## config.mk

```make
export PLATFORM = asap7
export DESIGN_NAME = ikaopm_regwr_sched
export DESIGN_NICKNAME = d
export VERILOG_FILES = /design/src/rtl/ikaopm_regwr_sched.sv
export SDC_FILE = /design/constraint.sdc
export NUM_CORES = 1
export LEC_CHECK = 0
export BUFFER_PORTS_ARGS = -buffer_cell BUFx2_ASAP7_75t_R
export CAP_MARGIN = 0
export CORE_ASPECT_RATIO = 1.5
export CORE_MARGIN = 2.5
export CORE_UTILIZATION = 25
export CORNER = TC
export DETAILED_ROUTE_END_ITERATION = 8
export GPL_ROUTABILITY_DRIVEN = 0
export GPL_TIMING_DRIVEN = 0
export PLACE_DENSITY_LB_ADDON = 0.08
export RECOVER_POWER = 100
export SETUP_SLACK_MARGIN = 40.0
export SLEW_MARGIN = 20
export SYNTH_ARGS = -nofsm -noshare
export SYNTH_HDL_FRONTEND = slang
export SYNTH_SLANG_ARGS = --single-unit
```

## constraint.sdc

```tcl
# times in ps, capacitances in fF
create_clock -name i_EMUCLK -period 354 [get_ports i_EMUCLK]
set_clock_uncertainty 15 [all_clocks]
set_input_delay 17.7 -clock i_EMUCLK [delete_from_list [all_inputs] [get_ports i_EMUCLK]]
set_output_delay 17.7 -clock i_EMUCLK [all_outputs]
set_load 0.5 [all_outputs]
```

## src/rtl/ikaopm_regwr_sched.sv

```systemverilog
// Register-write scheduler: latches the CPU address, holds one pending data write
// and releases it to the register file in the phi1 slot that owns the target register.
module ikaopm_regwr_sched #(
   parameter int BUSY_CYCLES = 64
) (
   input  logic       i_EMUCLK,
   input  logic       i_RST,
   input  logic       i_phi1_NCEN_n,
   input  logic       i_CYCLE_01,
   input  logic       i_WR,
   input  logic       i_A0,
   input  logic [7:0] i_DIN,
   output logic [7:0] o_ADDR,
   output logic       o_BUSY,
   output logic       o_DROP,
   output logic       o_REG_WE,
   output logic [7:0] o_REG_ADDR,
   output logic [7:0] o_REG_DATA,
   output logic [4:0] o_SLOT,
   output logic       o_SLOT_VALID
);

   typedef enum logic [1:0] {IDLE, PEND, ISSUE, HOLD} state_t;

   state_t     state, state_nxt;
   logic       cen, addr_wr, data_wr;
   logic [4:0] slot_nxt, tgt;
   logic [7:0] hold;

   assign cen     = ~i_phi1_NCEN_n;
   assign addr_wr = i_WR & ~i_A0;
   assign data_wr = i_WR & i_A0;

   function automatic logic [4:0] target_slot(input logic [7:0] a);
      if (a < 8'h20)      return 5'd0;
      else if (a < 8'h40) return {2'b00, a[2:0]};
      else                return a[4:0];
   endfunction

   // NOTE: every variable gets a default at the top of always_comb so no path infers a latch.
   always_comb begin
      slot_nxt = 5'd0;
      if (i_CYCLE_01)        slot_nxt = 5'd1;
      else if (o_SLOT_VALID) slot_nxt = o_SLOT + 5'd1;
   end

   // NOTE: sequential state uses non-blocking assignments so all registers update together.
   always_ff @(posedge i_EMUCLK) begin
      if (i_RST) state <= IDLE;
      else       state <= state_nxt;
   end

   always_comb begin
      state_nxt = state;
      case (state)
         IDLE:    if (data_wr) state_nxt = PEND;
         PEND:    if (cen && o_SLOT_VALID && slot_nxt == tgt) state_nxt = ISSUE;
         ISSUE:   if (cen) state_nxt = HOLD;
         HOLD:    if (cen && hold == 8'd1) state_nxt = IDLE;
         default: state_nxt = IDLE;
      endcase
   end

   // The write enable is a pure decode of the state register, so reset drops it at once.
   always_comb begin
      o_REG_WE = (state == ISSUE);
   end

   always_ff @(posedge i_EMUCLK) begin
      if (i_RST) begin
         o_SLOT       <= 5'd0;
         o_SLOT_VALID <= 1'b0;
         o_ADDR       <= 8'h00;
         o_REG_ADDR   <= 8'h00;
         o_REG_DATA   <= 8'h00;
         o_BUSY       <= 1'b0;
         o_DROP       <= 1'b0;
         tgt          <= 5'd0;
         hold         <= 8'd0;
      end else begin
         o_BUSY <= (state != IDLE);
         if (cen) begin
            o_SLOT <= slot_nxt;
            if (i_CYCLE_01) o_SLOT_VALID <= 1'b1;
         end
         if (addr_wr) o_ADDR <= i_DIN;
         if (data_wr) begin
            if (state == IDLE) begin
               o_REG_ADDR <= o_ADDR;
               o_REG_DATA <= i_DIN;
               tgt        <= target_slot(o_ADDR);
            end else begin
               o_DROP <= 1'b1;
            end
         end
         if (cen) begin
            if (state == ISSUE)                    hold <= 8'(BUSY_CYCLES);
            else if (state == HOLD && hold != 8'd0) hold <= hold - 8'd1;
         end
      end
   end

endmodule

```

==> reports/results.txt, run 1 <==
Antenna Cells - 0
FF+latch count, synth - 47
M2 wire length - 330 um
Worst Path Max Fanout - 10
Final hold vios - 0
Status - complete, no violations
Leakage - 0.0380 uW
Root Driver - BUFx4
Post-detailed-route count of antenna-violating nets - 0
Grt total ovfl - 0
Avg Cell Area, Syn - 0.129 um^2
WL final - 844 um
WHS - 1.98 ps
Area of the multi-input gates - 16.5 um^2
Worst-path clk slew - 31 ps
Final Util - 0.326
Vias/cell - 5.48
Drt wl/cell - 1.91 um
Synth Instances - 260
Hpwl dp - 648 um
Worst slew pin tran - 67.7 ps
Max-cap viol count - 0
Finish-stage setup viols - 0
Cell Chain, Critical Path - INVx1 -> OR3x1 -> BUFx2 -> AO21x1 -> OAI22x1 -> AND2x2
Vias in the first global route - 2378
Die span in x - 14.5 um
Netlist cell types - 31
Total CTS buffers - 5
Setup slack after layout - 69.9 ps
Worst skew pair latency - 60 ps
Initial DRT Pass Iterations - 2
Full die area - 278 um^2
FF/Latch Area - 13.7 um^2
Pwr per Cell Area - 7550 nW/um^2
Iteration-0 DRC Markers - 40
Core footprint - 129 um^2
Die Y - 19.2 um
Final net count - 353
Setup Buffers After CTS - 0
Register area share after synthesis - 0.407
Setup WS pre-CTS - 70.9 ps
Setup TNS - 0 ps
Critical path required time - 388 ps
Vias post-DR - 2421
Worst setup SP type - flop
Crit-path slowest cell - DFFHQNx1
CTS tree - done
DP Area - 39.9 um^2
CTS Sinks - 47
Critical Path End Type - flop
Mapped Nets - 274
Post-route cell area - 42.2 um^2
Highest clock rate - 3520 MHz
First-pass GRT wire length - 1310 um
DR WL M3 - 401 um
Initial Utilization - 0.260
Slowest stage delay, CP - 78 ps
RSZ-0062 raised after global routing - false
Total track usage - 0.0373
Netlist Area Pre-Place - 33.6 um^2
Largest net degree at the start of global routing - 17
Row Count - 51
Layout cell share with drive strength beyond 1 - 0.506
Max Slew Vio Count - 0
I/O pins - 47
Peak supply drop - 2350 uV
Arrival time at the worst endpoint - 318 ps
# resized after CTS - 0
Max-slew headroom - 0.788
Htree depth - 2
Residual DRC - 0
Filler cells - 695
M4 Routed Length - 83 um
Synth-to-layout area growth - 25.6%
Clock buffer depth - 2
Hold Path Class - in -> reg
Kind of critical path - reg -> reg
Final Critical Period - 284 ps
Tcrit/Tclk final - 0.803
# hold bufs at CTS - 27
Warnings, synthesis - 1
# port buffers - 45
## Yosys cell counts
| master | n | area (um^2) |
|---|---|---|
| DFFHQNx1 | 47 | 13.7 |
| INVx1 | 39 | 1.71 |
| OA211x2 | 29 | 3.38 |
| OR2x2 | 18 | 1.57 |
| NOR2x1 | 17 | 1.49 |
| AO21x1 | 15 | 1.31 |
| OA21x2 | 14 | 1.43 |
| OR3x1 | 10 | 0.875 |
| BUFx2 | 9 | 0.656 |
| AND2x2 | 8 | 0.700 |
| NAND2x1 | 8 | 0.700 |
| AND3x1 | 5 | 0.437 |
| AOI21x1 | 5 | 0.583 |
| AND4x1 | 4 | 0.408 |
| BUFx6f | 4 | 0.583 |
| OAI21x1 | 3 | 0.350 |
| OAI22x1 | 3 | 0.437 |
| OR4x1 | 3 | 0.306 |
| XNOR2x2 | 3 | 0.481 |
| BUFx3 | 2 | 0.175 |
| NAND3x1 | 2 | 0.321 |
| XNOR2x1 | 2 | 0.350 |
| XOR2x2 | 2 | 0.321 |
| AND3x4 | 1 | 0.204 |
| AO211x2 | 1 | 0.233 |
| AO32x1 | 1 | 0.117 |
| AOI211x1 | 1 | 0.175 |
| AOI22x1 | 1 | 0.146 |
| BUFx4f | 1 | 0.117 |
| NOR2x2 | 1 | 0.146 |
| OA31x2 | 1 | 0.219 |
## kinds of logic after synthesis
kind of cell              Yosys count  synth area share
DFF                                47             0.407
and+or+nand+nor                    77             0.213
xor gates and xnor gates            7            0.0342
AOI/OAI and AO/OA                  74             0.249
buffers and inverters              55            0.0962
## where the power goes
group / internal, uW / switching, uW
sequential: 165 / 3.15
clock: 30.9 / 59.9
combinational: 32.4 / 27.1
## cell usage in the layout, fill, tap and decap left out, types with 10 or more instances in the layout
master,instances
BUFx2,86
DFFHQNx1,47
INVx1,39
OA211x2,29
NOR2x1,18
OR2x2,18
AO21x1,15
OA21x2,14
OR3x1,10
## stage by stage
stage	cells	total power, uW
after floorplan	260	215
final	442	319
after CTS	442	324
after global routing	442	330
after detailed placement	407	232
after global placement	407	232
## per-layer routing
layer / share of wire / track usage
M2: 0.39 / 0.0703
M3: 0.48 / 0.0757
M4: 0.098 / 0.0241
M5: 0.033 / 0.0118
M6: 0 / 0
M7: 0 / 0
## worst paths after layout
| kind | startpoint | to | slack (ps) | depth (start not counted) |
|---|---|---|---|---|
| min reg2reg | o_ADDR[0] | tgt[0] | 50 | 2 |
| max reg2reg | state[1] | tgt[1] | 70 | 6 |
| max | state[1] | tgt[1] | 70 | 6 |
| min | i_RST | hold[6] | 2 | 4 |
## final cells by class
class                   instances  share of cell area
inverters                      39              0.0404
clock inverters                 3             0.00690
repair buffers                 72               0.124
multi-input cells             158               0.391
well taps                     102              0.0704
plain buffers                  16              0.0304
flip-flops and latches         47               0.324
clock buffers                   5              0.0121
## worst max-delay path: cells and delay by family (launching register included)
family	cells	cell delay (ps)
compound gates	2	54
buf+inv	2	66
flops	1	78
simple gates	2	59
## state kept, by name, summed over array words and instances (netlist names)
register and count:
tgt 5, o_ADDR 8, o_DROP 1, o_SLOT_VALID 1, o_BUSY 1, state 2
o_SLOT 5, o_REG_ADDR 8, hold 8, o_REG_DATA 8
Note: power is estimated with default switching activity, not from simulation.
==> inputs of run 2 (changes only) <==
- ABC_AREA: default -> 1
- clock period: 354 -> 280 ps (I/O delays scaled with it)
==> run 2 against run 1 <==
Compared with the run above: global-route usage is 0.052 points lower; first-iteration DRC count is 75% higher; final cell count is 17% higher; maximum frequency is 2.7% higher; largest cell class unchanged; worst hold slack better by 4.9 ps; final area is 17% higher; critical endpoint is now state[0]; power is 94% higher.
==> reports/results.txt, run 2 <==
Vias/cell - 5.21
Grt total ovfl - 0
Worst-path clk slew - 27 ps
Final net count - 423
WL final - 886 um
Worst slew pin tran - 81.0 ps
Max-slew headroom - 0.747
Most frequent cells in the layout - BUFx2, INVx1, DFFHQNx1
Worst path depth - 10
Avg Cell Area, Syn - 0.121 um^2
Netlist cell types - 31
Top post-synthesis cells by count - INVx1, DFFHQNx1, NAND2x1
Dominant synthesized flop cell - DFFHQNx1
CTS Sinks - 47
FF+latch count, synth - 47
Synth Instances - 303
Full die area - 295 um^2
Die Y - 19.8 um
Mapped Nets - 317
Register area share after synthesis - 0.374
Vias post-DR - 2701
Htree depth - 2
Total track usage - 0.0368
Antenna Cells - 0
Slowest stage delay, CP - 79 ps
Hold path cells - 4
I/O pins - 47
Most numerous cell in the Yosys netlist - INVx1
Total CTS buffers - 5
Tcrit/Tclk final - 0.988
Setup TNS - 0 ps
Filler cells - 729
CTS tree - done
Final Critical Period - 277 ps
Final hold vios - 0
Initial DRT Pass Iterations - 2
Row Count - 54
Largest cells by area after synthesis - DFFHQNx1, OA21x2, NAND2x1, INVx1, AOI21x1
Warnings, synthesis - 1
Critical Path End Type - flop
Pwr per Cell Area - 12500 nW/um^2
Cell Chain, Critical Path - BUFx3 -> XNOR2x2 -> OAI21x1 -> NAND2x1 -> NOR2x1 -> NAND2x1 -> NOR2x1 -> NAND2x1 -> AOI21x1 -> AOI21x1
Buffer and inverter count on the worst path - 1
Worst reg2reg path depth - 10
Most common cell after layout, fill and taps aside - BUFx2
Ys async rst share - 0
Post-detailed-route count of antenna-violating nets - 0
Initial Utilization - 0.256
Kind of critical path - reg -> reg
M4 Routed Length - 68 um
Vias in the first global route - 2689
Clock buffer depth - 2
Largest net degree at the start of global routing - 15
CP delay by family, top - flip-flops
Max-cap viol count - 0
Top layer in use - M5
Layout cell share with drive strength beyond 1 - 0.483
Worst skew pair latency - 59 ps
M2 wire length - 320 um
Highest clock rate - 3620 MHz
Hold Path Class - in -> reg
Crit-path slowest cell - DFFHQNx2
Status - complete, no violations
Leakage - 0.0472 uW
Worst Path Max Fanout - 5
Area leader, netlist - DFFHQNx1
Die span in x - 14.9 um
# port buffers - 44
Critical path required time - 312 ps
Area of the multi-input gates - 19.1 um^2
Root Driver - BUFx4
Peak supply drop - 3040 uV
Netlist Area Pre-Place - 36.7 um^2
FF/Latch Area - 13.7 um^2
Final Util - 0.344
Max Slew Vio Count - 0
First-pass GRT wire length - 1390 um
Finish-stage setup viols - 0
Core footprint - 143 um^2
Residual DRC - 0
Hpwl dp - 695 um
Drt wl/cell - 1.71 um
Arrival time at the worst endpoint - 308 ps
Synth-to-layout area growth - 34.4%
Iteration-0 DRC Markers - 70
RSZ-0062 raised after global routing - true
DR WL M3 - 461 um
Share of the synthesized area in the top cell type - 0.374
WHS - 6.86 ps
Crit path top cell by count - NAND2x1
Worst setup SP type - flop
## run 2: final timing paths
kind,slack (ps),from,end
setup / recovery,3,o_SLOT[0],state[0]
hold / removal,7,i_phi1_NCEN_n,o_SLOT[2]
setup reg to reg,3,o_SLOT[0],state[0]
hold reg to reg,51,hold[3],hold[3]
## run 2: final cells by class
type	instances	area share
Sequential cell	47	0.279
Clock buffer	8	0.0249
Buffer	13	0.0314
Tap cell	108	0.0639
Multi-Input combinational cell	182	0.387
Inverter	61	0.0595
Timing Repair Buffer	99	0.155
## run 2: where the power goes
group / leakage (uW) / switching, uW / internal, uW / total (uW)
sequential: 0.0105 / 12.5 / 230 / 243
combinational: 0.0350 / 104 / 115 / 219
clock: 0.00169 / 69.3 / 86.4 / 156
total: 0.0472 / 186 / 432 / 618
## run 2: repair_timing
action	in CTS	in global routing
gates resized for setup	7	7
setup endpoints to repair	26	18
setup buffers	14	5
hold endpoints to repair	35	0
pin swaps	18	11
hold buffers	36	0
cloned	0	0
## run 2: cells by family after synthesis
kind of cell / Yosys count / share of synthesized area
compound gates: 88 / 0.254
flops: 47 / 0.374
buf+inv: 74 / 0.111
simple gates: 90 / 0.243
xor+xnor: 4 / 0.0183
## run 2: tightest hold or removal path, stage by stage
cell and delay, ps:
BUFx2 15, BUFx3 23, BUFx2 22, OA21x2 23
## run 2: through the flow
| stage | power (uW) | cells | worst slack, ps | area, um^2 |
|---|---|---|---|---|
| 4_1_cts | 614 | 513 | -1.38 | 48.5 |
| 3_3_place_gp | 428 | 455 | -2.23 | 43.2 |
| 3_5_place_dp | 428 | 455 | -2.25 | 43.2 |
| 5_1_grt | 641 | 518 | -9.06 | 49.3 |
| 6_report | 618 | 518 | 3.42 | 49.3 |
| 2_1_floorplan | 392 | 303 | 15.4 | 36.8 |
## run 2: routing by layer
layer / up-vias / track usage
M7: - / 0
M6: 0 / 0
M5: 0 / 0.0116
M4: 29 / 0.0183
M3: 70 / 0.0820
M2: 1436 / 0.0655
M1: 1166 / -
